File: config.mk
export PLATFORM = ihp-sg13g2
export DESIGN_NAME = if_fetch_unit_flat
export DESIGN_NICKNAME = d
export VERILOG_FILES = /design/src/rtl/if_fetch_unit_pkg.sv /design/src/rtl/if_fetch_unit_if.sv /design/src/rtl/if_fetch_unit_fifo.sv /design/src/rtl/if_fetch_unit.sv /design/src/flat_wrapper.sv
export SDC_FILE = /design/constraint.sdc
export NUM_CORES = 1
export LEC_CHECK = 0
export BUFFER_PORTS_ARGS = -buffer_cell sg13g2_buf_1
export CORE_MARGIN = 20
export CORE_UTILIZATION = 25
export CTS_BUF_LIST = sg13g2_buf_8
export DETAILED_ROUTE_END_ITERATION = 16
export SYNTH_ARGS = -nofsm -noshare
export SYNTH_HDL_FRONTEND = slang
export SYNTH_SLANG_ARGS = --single-unit
File: constraint.sdc
create_clock -name clk -period 2.9 [get_ports clk]
set_clock_uncertainty 0.15 [all_clocks]
set_input_delay 0.145 -clock clk [delete_from_list [all_inputs] [get_ports clk]]
set_output_delay 0.145 -clock clk [all_outputs]
set_load 0.05 [all_outputs]
File: src/rtl/if_fetch_unit_pkg.sv
// Shared types and constants for the instruction fetch stage.
package if_pkg;

    localparam int unsigned PC_W_DEF  = 9;
    localparam int unsigned INS_W_DEF = 32;
    localparam int unsigned PC_STEP   = 4;
    localparam int unsigned RESET_PC  = 0;

    typedef struct packed {
        logic [PC_W_DEF-1:0]  pc;
        logic [INS_W_DEF-1:0] instr;
    } fetch_entry_t;

endpackage

File: src/rtl/if_fetch_unit_if.sv
// Fetch-stage bus: instruction memory port, redirect port and decode handshake.
// if_fault exists only when IF_MISALIGN_TRAP_EN is defined.
interface if_fetch_unit_if #(
    parameter int unsigned PC_W  = 9,
    parameter int unsigned INS_W = 32
);
    logic             imem_req;
    logic [PC_W-1:0]  imem_addr;
    logic [INS_W-1:0] imem_rdata;
    logic             redirect_valid;
    logic [PC_W-1:0]  redirect_pc;
    logic             id_ready;
    logic             if_valid;
    logic [INS_W-1:0] if_instr;
    logic [PC_W-1:0]  if_pc;
    logic [PC_W-1:0]  if_pcplus4;
`ifdef IF_MISALIGN_TRAP_EN
    logic             if_fault;
`endif

    modport master (
        output imem_req, imem_addr, if_valid, if_instr, if_pc, if_pcplus4,
`ifdef IF_MISALIGN_TRAP_EN
        output if_fault,
`endif
        input  imem_rdata, redirect_valid, redirect_pc, id_ready
    );

    modport slave (
        input  imem_req, imem_addr, if_valid, if_instr, if_pc, if_pcplus4,
`ifdef IF_MISALIGN_TRAP_EN
        input  if_fault,
`endif
        output imem_rdata, redirect_valid, redirect_pc, id_ready
    );

endinterface

File: src/rtl/if_fetch_unit_fifo.sv
// Circular prefetch buffer of fetch entries with flush, count and head read.
module fetch_fifo
    import if_pkg::*;
#(
    parameter int unsigned DEPTH = 2,
    parameter type entry_t = fetch_entry_t,
    localparam int unsigned CW = $clog2(DEPTH + 1),
    localparam int unsigned PW = $clog2(DEPTH)
) (
    input  logic          clk_i,
    input  logic          rst_i,
    input  logic          flush_i,
    input  logic          push_i,
    input  entry_t        push_data_i,
    input  logic          pop_i,
    output entry_t        head_o,
    output logic [CW-1:0] count_o
);

    entry_t        mem_q [DEPTH];
    logic [PW-1:0] head_q, tail_q;
    logic [CW-1:0] count_q;

    function automatic logic [PW-1:0] ptr_next(input logic [PW-1:0] p);
        return (p == PW'(DEPTH - 1)) ? '0 : p + PW'(1);
    endfunction

    // Storage is cleared on reset so the head read shows a zero entry out of reset.
    always_ff @(posedge clk_i or posedge rst_i) begin
        if (rst_i) begin
            head_q  <= '0;
            tail_q  <= '0;
            count_q <= '0;
            for (int unsigned i = 0; i < DEPTH; i++) mem_q[i] <= '0;
        end else if (flush_i) begin
            head_q  <= '0;
            tail_q  <= '0;
            count_q <= '0;
        end else begin
            if (push_i) begin
                mem_q[tail_q] <= push_data_i;
                tail_q        <= ptr_next(tail_q);
            end
            if (pop_i) head_q <= ptr_next(head_q);
            count_q <= count_q + CW'(push_i) - CW'(pop_i);
        end
    end

    assign head_o  = mem_q[head_q];
    assign count_o = count_q;

endmodule

File: src/rtl/if_fetch_unit.sv
// Instruction fetch stage: PC, issue/kill control and prefetch buffer feeding decode.
// Optional IF_MISALIGN_TRAP_EN: misaligned redirects raise if_fault and halt fetch.
module if_fetch_unit
    import if_pkg::*;
#(
    parameter int unsigned PC_W  = 9,
    parameter int unsigned INS_W = 32,
    parameter int unsigned DEPTH = 2
) (
    input  logic           clk,
    input  logic           reset,
    if_fetch_unit_if.master bus
);

    localparam int unsigned CW = $clog2(DEPTH + 1);

    typedef struct packed {
        logic [PC_W-1:0]  pc;
        logic [INS_W-1:0] instr;
    } entry_t;

    logic [PC_W-1:0] fetch_pc_q, fetch_pc_d;
    logic [PC_W-1:0] req_pc_q;
    logic            inflight_q;
    logic            kill_q;
    logic [PC_W-1:0] redirect_tgt;
    logic            halted;

    entry_t          head, push_data;
    logic [CW-1:0]   count;
    logic [CW:0]     occupancy;
    logic            push, pop, issue, valid;

`ifdef IF_MISALIGN_TRAP_EN
    logic halted_q;
    assign halted       = halted_q;
    assign redirect_tgt = bus.redirect_pc;
    assign bus.if_fault = halted_q;
`else
    assign halted       = 1'b0;
    assign redirect_tgt = {bus.redirect_pc[PC_W-1:2], 2'b00};
`endif

    assign valid     = (count != '0);
    assign pop       = valid & bus.id_ready & ~bus.redirect_valid;
    assign occupancy = {1'b0, count} + (CW+1)'(inflight_q) - (CW+1)'(pop);
    assign issue     = ~reset & ~bus.redirect_valid & ~halted & (occupancy < (CW+1)'(DEPTH));
    // The word arriving in a redirect cycle, or one marked killed, belongs to the old stream.
    assign push      = inflight_q & ~kill_q & ~bus.redirect_valid;
    assign push_data = '{pc: req_pc_q, instr: bus.imem_rdata};

    always_comb begin
        fetch_pc_d = fetch_pc_q;
        if (bus.redirect_valid) fetch_pc_d = redirect_tgt;
        else if (issue)         fetch_pc_d = fetch_pc_q + PC_W'(PC_STEP);
    end

    always_ff @(posedge clk or posedge reset) begin
        if (reset) begin
            fetch_pc_q <= PC_W'(RESET_PC);
            req_pc_q   <= '0;
            inflight_q <= 1'b0;
            kill_q     <= 1'b0;
`ifdef IF_MISALIGN_TRAP_EN
            halted_q   <= 1'b0;
`endif
        end else begin
            fetch_pc_q <= fetch_pc_d;
            inflight_q <= issue;
            kill_q     <= bus.redirect_valid & inflight_q;
            if (issue) req_pc_q <= fetch_pc_q;
`ifdef IF_MISALIGN_TRAP_EN
            if (bus.redirect_valid) halted_q <= |bus.redirect_pc[1:0];
`endif
        end
    end

    fetch_fifo #(
        .DEPTH   (DEPTH),
        .entry_t (entry_t)
    ) u_fifo (
        .clk_i       (clk),
        .rst_i       (reset),
        .flush_i     (bus.redirect_valid),
        .push_i      (push),
        .push_data_i (push_data),
        .pop_i       (pop),
        .head_o      (head),
        .count_o     (count)
    );

    assign bus.imem_req   = issue;
    assign bus.imem_addr  = fetch_pc_q;
    assign bus.if_valid   = valid;
    assign bus.if_instr   = head.instr;
    assign bus.if_pc      = head.pc;
    assign bus.if_pcplus4 = head.pc + PC_W'(PC_STEP);

endmodule

File: src/flat_wrapper.sv
// flat-port wrapper written by rule: the top's interface ports become plain ports
module if_fetch_unit_flat import if_pkg::*;
#(
    parameter int unsigned PC_W  = 9,
    parameter int unsigned INS_W = 32,
    parameter int unsigned DEPTH = 2
)
  (clk, reset, bus_imem_req, bus_imem_addr, bus_if_valid, bus_if_instr, bus_if_pc, bus_if_pcplus4, bus_imem_rdata, bus_redirect_valid, bus_redirect_pc, bus_id_ready);
  if_fetch_unit_if #(.PC_W(PC_W), .INS_W(INS_W)) bus_i ();
  input  logic clk;
  input  logic reset;
  output wire logic [$bits(bus_i.imem_req)-1:0] bus_imem_req;
  output wire logic [$bits(bus_i.imem_addr)-1:0] bus_imem_addr;
  output wire logic [$bits(bus_i.if_valid)-1:0] bus_if_valid;
  output wire logic [$bits(bus_i.if_instr)-1:0] bus_if_instr;
  output wire logic [$bits(bus_i.if_pc)-1:0] bus_if_pc;
  output wire logic [$bits(bus_i.if_pcplus4)-1:0] bus_if_pcplus4;
  input wire logic [$bits(bus_i.imem_rdata)-1:0] bus_imem_rdata;
  input wire logic [$bits(bus_i.redirect_valid)-1:0] bus_redirect_valid;
  input wire logic [$bits(bus_i.redirect_pc)-1:0] bus_redirect_pc;
  input wire logic [$bits(bus_i.id_ready)-1:0] bus_id_ready;
  assign bus_imem_req = bus_i.imem_req;
  assign bus_imem_addr = bus_i.imem_addr;
  assign bus_if_valid = bus_i.if_valid;
  assign bus_if_instr = bus_i.if_instr;
  assign bus_if_pc = bus_i.if_pc;
  assign bus_if_pcplus4 = bus_i.if_pcplus4;
  assign bus_i.imem_rdata = bus_imem_rdata;
  assign bus_i.redirect_valid = bus_redirect_valid;
  assign bus_i.redirect_pc = bus_redirect_pc;
  assign bus_i.id_ready = bus_id_ready;
  if_fetch_unit #(.PC_W(PC_W), .INS_W(INS_W), .DEPTH(DEPTH)) u_core (.clk(clk), .reset(reset), .bus(bus_i));
endmodule
==> results of run 1 <==
state kept, by name, indices dropped and copies added, names as in the netlist:
name and flops:
u_core.req_pc_q 7, u_core.u_fifo.mem_q 78, u_core.u_fifo.head_q 1, u_core.inflight_q 1
u_core.u_fifo.count_o 2, u_core.bus.imem_addr 7, u_core.kill_q 1, u_core.u_fifo.tail_q 1
where the power goes:
group          total (mW)  switching [mW]  internal [mW]
Clock               0.786           0.343          0.442
Combinational        1.03           0.635          0.392
Sequential           2.43           0.136           2.29
final cells by class:
class | count | area [um^2] | share of cell area (%)
Tie cell | 6 | 43.5 | 0.436
Timing Repair Buffer | 174 | 1620 | 16.2
Clock buffer | 17 | 401 | 4.01
Inverter | 5 | 29.0 | 0.290
Multi-Input combinational cell | 194 | 3030 | 30.3
Clock inverter | 14 | 76.2 | 0.762
Sequential cell | 98 | 4800 | 48.0
cells in the mapped netlist (2+ instances only):
library cell,n
mux2_1,126
dfrbpq_1,98
buf_1,11
o21ai_1,10
nand2_1,9
xnor2_1,7
xor2_1,7
and3_1,5
buf_2,5
a21oi_1,4
buf_8,4
inv_1,4
nor2_1,4
buf_4,3
nor2b_1,3
and2_1,2
nand3_1,2
nor2_2,2
layer usage:
metal / part of all wire [%] / track usage (%)
Metal4: 0.56 / 0
Metal3: 46 / 7.37
Metal5: 0 / 0
Metal2: 53 / 10.4
worst max-delay path: cells and delay by family, from the launching register on:
family,cells,cell delay [ns]
buffers and inverters,5,1.12
multiplexers,1,0.22
flip-flops,1,0.28
worst max path at each step:
stage	start	endpoint	slack [ns]	depth (start not counted)
floorplan	reset	u_core.inflight_q	0.31	5
global placement	u_core.u_fifo.head_q	bus_if_instr[15]	1.04	6
detailed placement	u_core.u_fifo.head_q	bus_if_instr[15]	0.98	6
CTS	u_core.u_fifo.head_q	bus_if_instr[15]	0.70	6
global route	u_core.u_fifo.head_q	bus_if_instr[15]	0.60	6
finish	u_core.u_fifo.head_q	bus_if_instr[15]	0.75	6
placed cells by master (no fill, tap or decap), types with 2 or more instances in the layout:
cell type / instances
buf_1: 133
dfrbpq_1: 98
and2_1: 2
o21ai_1: 10
buf_2: 2
nor2_2: 2
xnor2_1: 7
nor2b_1: 3
tielo: 6
xor2_1: 7
buf_8: 17
mux2_1: 126
and3_1: 5
a21oi_1: 4
nand3_1: 2
dlygate4sd3_1: 39
nor2_1: 4
inv_1: 18
nand2_1: 9
cell families (layout without fill, tap and decap cells):
group | count (synthesis) | count (layout) | share of synthesized area, %
flip-flops | 98 | 98 | 59.1
AO/OA/AOI/OAI | 16 | 16 | 1.87
other | 1 | 6 | 0.0893
XOR/XNOR | 14 | 14 | 2.50
AND/OR/NAND/NOR | 38 | 38 | 4.73
multiplexers | 126 | 126 | 28.1
buffers and inverters | 28 | 210 | 3.59
through the flow:
stage / power, mW / worst slack, ns / utilization, %
finish: 4.24 / 0.755 / 31.9
global route: 4.41 / 0.598 / 31.9
CTS: 4.28 / 0.699 / 31.9
detailed placement: 3.45 / 0.978 / 28.4
global placement: 3.42 / 1.04 / 28.4
floorplan: 3.20 / 0.315 / -
==> impl_metrics.yaml, run 1 <==
synthesis:
  netlist-cell-type-count: 33
  synth_flop_cell: "dfrbpq_1"
  syn_inst: 321
  syn-cell-area_um2: 8130
  yosysTopAreaCellShare_pct: 59.1
  ys_ff_latch: 98
  yosysWarnings: 1
  synth_area_leaders: "dfrbpq_1 59%, mux2_1 28%, xnor2_1 1.3%"
  ys_seq_area_share_pct: 59.1
  syn_avg_cell_area_um2: 25.3
  yosysTopAreaCell: "dfrbpq_1"
timing:
  tightest_slew_ns: 0.536
  rsz0062_at_grt: "false"
  setup_violations: 0
  period_share_pct: 74.0
  drv_fanout: 1
  slew_violations: 0
  final_hold_viol_count: 0
  slew_headroom_pct: 78.6
  tns_ns: 0
  hold_slack_ns: 0.0679
  period_minus_slack_ns: 2.15
  max_freq_mhz: 466
worst_setup_path:
  end_kind: "output port"
  rr_worst_depth: 5
  path_cells: "buf_1, buf_1, buf_1, buf_1, mux2_1, buf_1"
  ff2ff_setup_slack_ns: 1.23
  slowest_stage: "dfrbpq_1"
  cp.arrival_ns: 1.85
  start_kind: "flip-flop"
  cp.required_ns: 2.61
  max_stage_delay_ns: 0.28
  r2r_end: "u_core.u_fifo.mem_q[53]"
  worst-path-max-fanout: 8
  timing.rr.start: "u_core.inflight_q"
  crit_type: "reg -> out"
  cp_common_cell: "buf_1"
floorplanning:
  die_h_um: 220
  core_um2: 31300
  start_util_pct: 26.0
  num_rows: 46
  die_w_um: 220
  nWellTaps: 0
  dieArea_um2: 48500
  ioPinCount: 106
cells_and_area:
  fillers: 1994
  drive_gt1_share_pct: 5.31
  nets: 541
  postLayoutCellArea_um2: 10000
  syn_to_final_growth_pct: 23.0
  num_antenna_cells: 0
  layout.cells.non_filler: 508
drt:
  ant_nets: 0
  drt-vias-per-instance: 5.83
  drt_iter0_drc: 92
  wl_metal3_um: 7210
  wl_per_cell_um: 30.6
  num_vias: 2961
  drt-pass1-iter-count: 4
  routed_wl_um: 15500
  drc: 0
  drt-metal2-wl_um: 8240
  wl_metal4_um: 87
power_and_ir_drop:
  power.density_nw_per_um2: 424
  leakage_nw: 1400
  irDropWorstVdd_v: 0.00428
place:
  hpwl_um: 12100
  placed_area_um2: 8880
  place.gp.congestion: 0.539
  io_buffers: 97
  place_inst: 438
global_routing:
  grt_max_degree: 17
  grt_pass1_vias: 3334
  antenna_found_initial: 0
  grt_pass1_wl_um: 23700
  grt_use_total_pct: 4.36
  grt-ovfl-total: 0
worst_hold_path:
  min_path_cells: 4
  hold_path.class: "in -> reg"
  hold_end: "u_core.u_fifo.head_q"
  hold_start: "bus_id_ready"
clock_network:
  cts_root_buf: "buf_8"
  numCtsBuffers: 17
  postCtsSetupBuffers: 0
  cts_sinks: 98
  clk_latency_ns: 0.23
  cts_tree: "built"
  clk_pin_slew_ns: 0.03
  cts.repair.resized: 0
  h-tree-depth: 4
  ctsHoldBuffers: 39
  cts_max_path_buffers: 2
run_status:
  violations: "fanout limit"
  outcome: "finished, violations left"
flow_run:
  cap_violations: 0
(Power assumes the default switching activity.)
==> inputs of run 2 (changes only) <==
Clock period 2.9 ns to 1.8 ns, I/O delays scaled along.
==> impl_metrics.yaml, run 2 (same netlist as run 1, synthesis figures left out) <==
timing:
  tightest_slew_ns: 0.251
  setup_violations: 0
  hold_slack_ns: 0.0608
  slew_headroom_pct: 90.0
  period_minus_slack_ns: 1.63
  max_freq_mhz: 614
  rsz0062_at_grt: "false"
  layout_setup_ws_ns: 0.172
  period_share_pct: 90.4
  slew_violations: 0
  tns_ns: 0
  final_hold_viol_count: 0
  drv_fanout: 1
cells_and_area:
  num_antenna_cells: 0
  syn_to_final_growth_pct: 25.5
  largest_register: "u_core.u_fifo.mem_q"
  layout.cells.non_filler: 517
  largest_reg_flops: 78
  layout_common_cells: "126 x mux2_1, 126 x buf_1, 98 x dfrbpq_1"
  postLayoutCoreUtil_pct: 32.6
  drive_gt1_share_pct: 8.12
  postLayoutCellArea_um2: 10200
  fillers: 1978
  nets: 550
drt:
  ant_nets: 0
  wl_per_cell_um: 30.5
  top_layer_used: "Metal4"
  drt-metal2-wl_um: 8720
  routed_wl_um: 15800
  drt-vias-per-instance: 5.83
  num_vias: 3015
  wl_metal4_um: 137
  drc: 0
  wl_metal3_um: 6930
  drt-pass1-iter-count: 4
  drt_iter0_drc: 69
worst_setup_path:
  path_buf_inv: 4
  start_kind: "flip-flop"
  worst-path-max-fanout: 8
  cp.required_ns: 1.56
  end_kind: "output port"
  ff2ff_setup_slack_ns: 0.42
  path_cells: "buf_2, buf_2, buf_2, mux2_1, buf_1"
  crit_family: "buffers and inverters"
  slowest_stage: "dfrbpq_1"
  cp.arrival_ns: 1.39
  cp_common_cell: "buf_2"
  max_stage_delay_ns: 0.25
  crit_type: "reg -> out"
floorplanning:
  core_um2: 31300
  nWellTaps: 0
  dieArea_um2: 48500
  ioPinCount: 106
  num_rows: 46
  start_util_pct: 26.0
  die_h_um: 220
  die_w_um: 220
global_routing:
  grt_max_degree: 17
  grt_pass1_wl_um: 23800
  grt_use_total_pct: 4.41
  grt-ovfl-total: 0
  antenna_found_initial: 0
  grt_pass1_vias: 3314
clock_network:
  cts_sinks: 98
  postCtsSetupBuffers: 0
  cts_max_path_buffers: 2
  clk_latency_ns: 0.23
  cts_root_buf: "buf_8"
  numCtsBuffers: 17
  cts_tree: "built"
  h-tree-depth: 4
  clk_pin_slew_ns: 0.03
place:
  place_inst: 445
  io_buffers: 97
  placed_area_um2: 9050
  place.gp.congestion: 0.514
  dp_slack_ns: 0.327
  hpwl_um: 12300
run_status:
  violations: "fanout limit"
  outcome: "finished, violations left"
power_and_ir_drop:
  power.density_nw_per_um2: 683
  irDropWorstVdd_v: 0.00523
  total_power_mw: 6.96
  leakage_nw: 1390
worst_hold_path:
  hold_path.class: "in -> reg"
flow_run:
  cap_violations: 0
[run 2: report_power, final]
part / internal [mW] / switching [mW]
Sequential: 3.69 / 0.222
Combinational: 0.739 / 1.04
Clock: 0.712 / 0.559
Total: 5.14 / 1.82
[run 2: repair_timing]
item                                   CTS  global route
setup endpoints to repair                0             8
hold buffers                            41             0
endpoints found under the hold margin   73             0
resized for setup                        0             1
[run 2: cell type report]
class                           instances  area [um^2]  area share [%]
Clock buffer                           17          401            3.93
Clock inverter                         14         76.2           0.747
Inverter                                5         30.8           0.303
Multi-Input combinational cell        194         3030            29.7
Sequential cell                        98         4800            47.1
Tie cell                                6         43.5           0.427
Timing Repair Buffer                  183         1820            17.8
[run 2: per-layer routing]
layer	GRT usage [%]	up-vias
Metal1	-	1587
Metal2	11.1	1402
Metal3	7.02	26
Metal4	0	0
Metal5	0	-
[run 2: path summary, 6_finish.rpt]
kind | endpoint | start | cells after the start
worst min register to register | u_core.kill_q | u_core.inflight_q | 1
worst max register to register | u_core.u_fifo.mem_q[19] | u_core.inflight_q | 6
max in group asynchronous | u_core.u_fifo.mem_q[19] | reset | 6
worst min-delay path | u_core.bus.imem_addr[5] | bus_redirect_valid | 2
min in group asynchronous | u_core.bus.imem_addr[4] | reset | 3
worst max-delay path | bus_if_instr[14] | u_core.u_fifo.head_q | 5
[run 2: worst register-to-register path: stages, from the launching register on]
cell	delay (ns)
dfrbpq_1	0.22
inv_2	0.05
nor2_2	0.13
nand3b_1	0.13
buf_2	0.17
buf_1	0.22
mux2_1	0.19
==> inputs of run 3 (changes only) <==
Settings changed: CAP_MARGIN from default to 10, CORE_UTILIZATION 25 to 50, PLACE_DENSITY from default to 0.79, RECOVER_POWER from default to 100.
==> impl_metrics.yaml, run 3 (same netlist as run 1, synthesis figures left out) <==
run_status:
  outcome: "finished, violations left"
  violations: "fanout limit"
worst_setup_path:
  rr_worst_depth: 5
  worst-path-max-fanout: 8
  max_stage_delay_ns: 0.35
  path_cells: "dlygate4sd3_1, buf_1, nand2b_1, a21oi_2, o21ai_1, or2_1, inv_1, buf_4"
  timing.rr.start: "u_core.inflight_q"
  cp.required_ns: 1.56
  end_kind: "output port"
  cp.arrival_ns: 1.41
  ff2ff_setup_slack_ns: 0.21
  r2r_end: "u_core.u_fifo.mem_q[50]"
  start_kind: "input pin"
  crit_type: "in -> out"
  slowest_stage: "dlygate4sd3_1"
cells_and_area:
  postLayoutCellArea_um2: 10000
  layout_common_cells: "132 x buf_1, 126 x mux2_1, 98 x dfrbpq_1"
  syn_to_final_growth_pct: 23.3
  num_antenna_cells: 0
  nets: 544
  postLayoutCoreUtil_pct: 63.1
  fillers: 737
  layout.cells.non_filler: 511
  drive_gt1_share_pct: 5.09
  layout_commonest_cell: "buf_1"
  largest_register: "u_core.u_fifo.mem_q"
  largest_reg_flops: 78
worst_hold_path:
  min_path_cells: 2
  hold_path.class: "in -> reg"
  hold_start: "bus_redirect_valid"
  hold_end: "u_core.bus.imem_addr[6]"
timing:
  final_hold_viol_count: 0
  tns_ns: 0
  drv_fanout: 1
  period_share_pct: 91.4
  rsz0062_at_grt: "false"
  slew_headroom_pct: 83.4
  max_freq_mhz: 608
  slew_violations: 0
  period_minus_slack_ns: 1.65
  setup_violations: 0
  tightest_slew_ns: 0.416
drt:
  wl_per_cell_um: 28.0
  drc: 0
  drt_iter0_drc: 90
  ant_nets: 0
  drt-pass1-iter-count: 4
  routed_wl_um: 14300
  num_vias: 2946
  drt-vias-per-instance: 5.77
place:
  hpwl_um: 10800
  io_buffers: 97
  place.gp.congestion: 0.550
  placed_area_um2: 8980
  place_inst: 440
clock_network:
  cts.repair.resized: 0
  cts_max_path_buffers: 2
  clk_pin_slew_ns: 0.03
  postCtsSetupBuffers: 0
  cts_sinks: 98
  clk_latency_ns: 0.22
  ctsHoldBuffers: 40
  numCtsBuffers: 17
  cts_root_buf: "buf_8"
  cts_tree: "built"
  h-tree-depth: 4
floorplanning:
  core_um2: 15900
  nWellTaps: 0
  die_h_um: 167
  ioPinCount: 106
  die_w_um: 167
  num_rows: 33
  start_util_pct: 51.2
  dieArea_um2: 28100
power_and_ir_drop:
  power.density_nw_per_um2: 678
  leakage_nw: 443
  total_power_mw: 6.79
  irDropWorstVdd_v: 0.00626
global_routing:
  grt_max_degree: 17
  grt_use_total_pct: 7.12
  grt_pass1_vias: 3355
  grt_pass1_wl_um: 22700
  antenna_found_initial: 0
  grt-ovfl-total: 0
flow_run:
  cap_violations: 0
-- run 3: metal layers --
metal	wire [um]	part of all wire, %	GRT usage [%]	vias to the layer above
Metal4	175	1.2	0.0487	0
Metal2	7620	53	17.5	1333
Metal3	6530	46	11.6	38
Metal1	-	-	-	1575
Metal5	0	0	0	-
-- run 3: worst max path at each step --
| stage | depth (start not counted) | to | slack [ns] | from |
|---|---|---|---|---|
| after floorplan | 5 | u_core.inflight_q | 0.05 | reset |
| after global placement | 4 | bus_if_instr[15] | 0.44 | u_core.u_fifo.head_q |
| after detailed placement | 4 | bus_if_instr[15] | 0.41 | u_core.u_fifo.head_q |
| after CTS | 4 | bus_if_instr[15] | 0.15 | u_core.u_fifo.head_q |
| after global routing | 8 | bus_imem_req | 0.05 | bus_id_ready |
| final | 8 | bus_imem_req | 0.15 | bus_id_ready |
-- run 3: power by group --
part	total (mW)	internal (mW)	switching, mW
logic	1.65	0.636	1.01
registers	3.91	3.69	0.216
clock network	1.24	0.711	0.524
total	6.79	5.04	1.75
-- run 3: final cells by class --
class | instances | area [um^2] | share of cell area (%)
clock buffer | 17 | 401 | 4.00
clock inverter | 14 | 76.2 | 0.761
inverter | 5 | 27.2 | 0.272
multi-input combinational | 194 | 3010 | 30.0
sequential | 98 | 4800 | 47.9
tie | 6 | 43.5 | 0.435
timing repair buffer | 177 | 1660 | 16.6
-- run 3: critical path, delay by kind of cell --
family / cells / cell delay, ns
buf+inv: 4 / 0.67
simple gates: 2 / 0.35
compound gates: 2 / 0.31
-- run 3: stage by stage --
| step | hold slack (ns) | setup slack [ns] |
|---|---|---|
| finish | 0.0321 | 0.155 |
| floorplan | 0.0394 | 0.0502 |
| global route | 0.0307 | 0.0499 |
| detailed placement | 0.104 | 0.406 |
| global placement | 0.107 | 0.438 |
| CTS | 0.0333 | 0.151 |
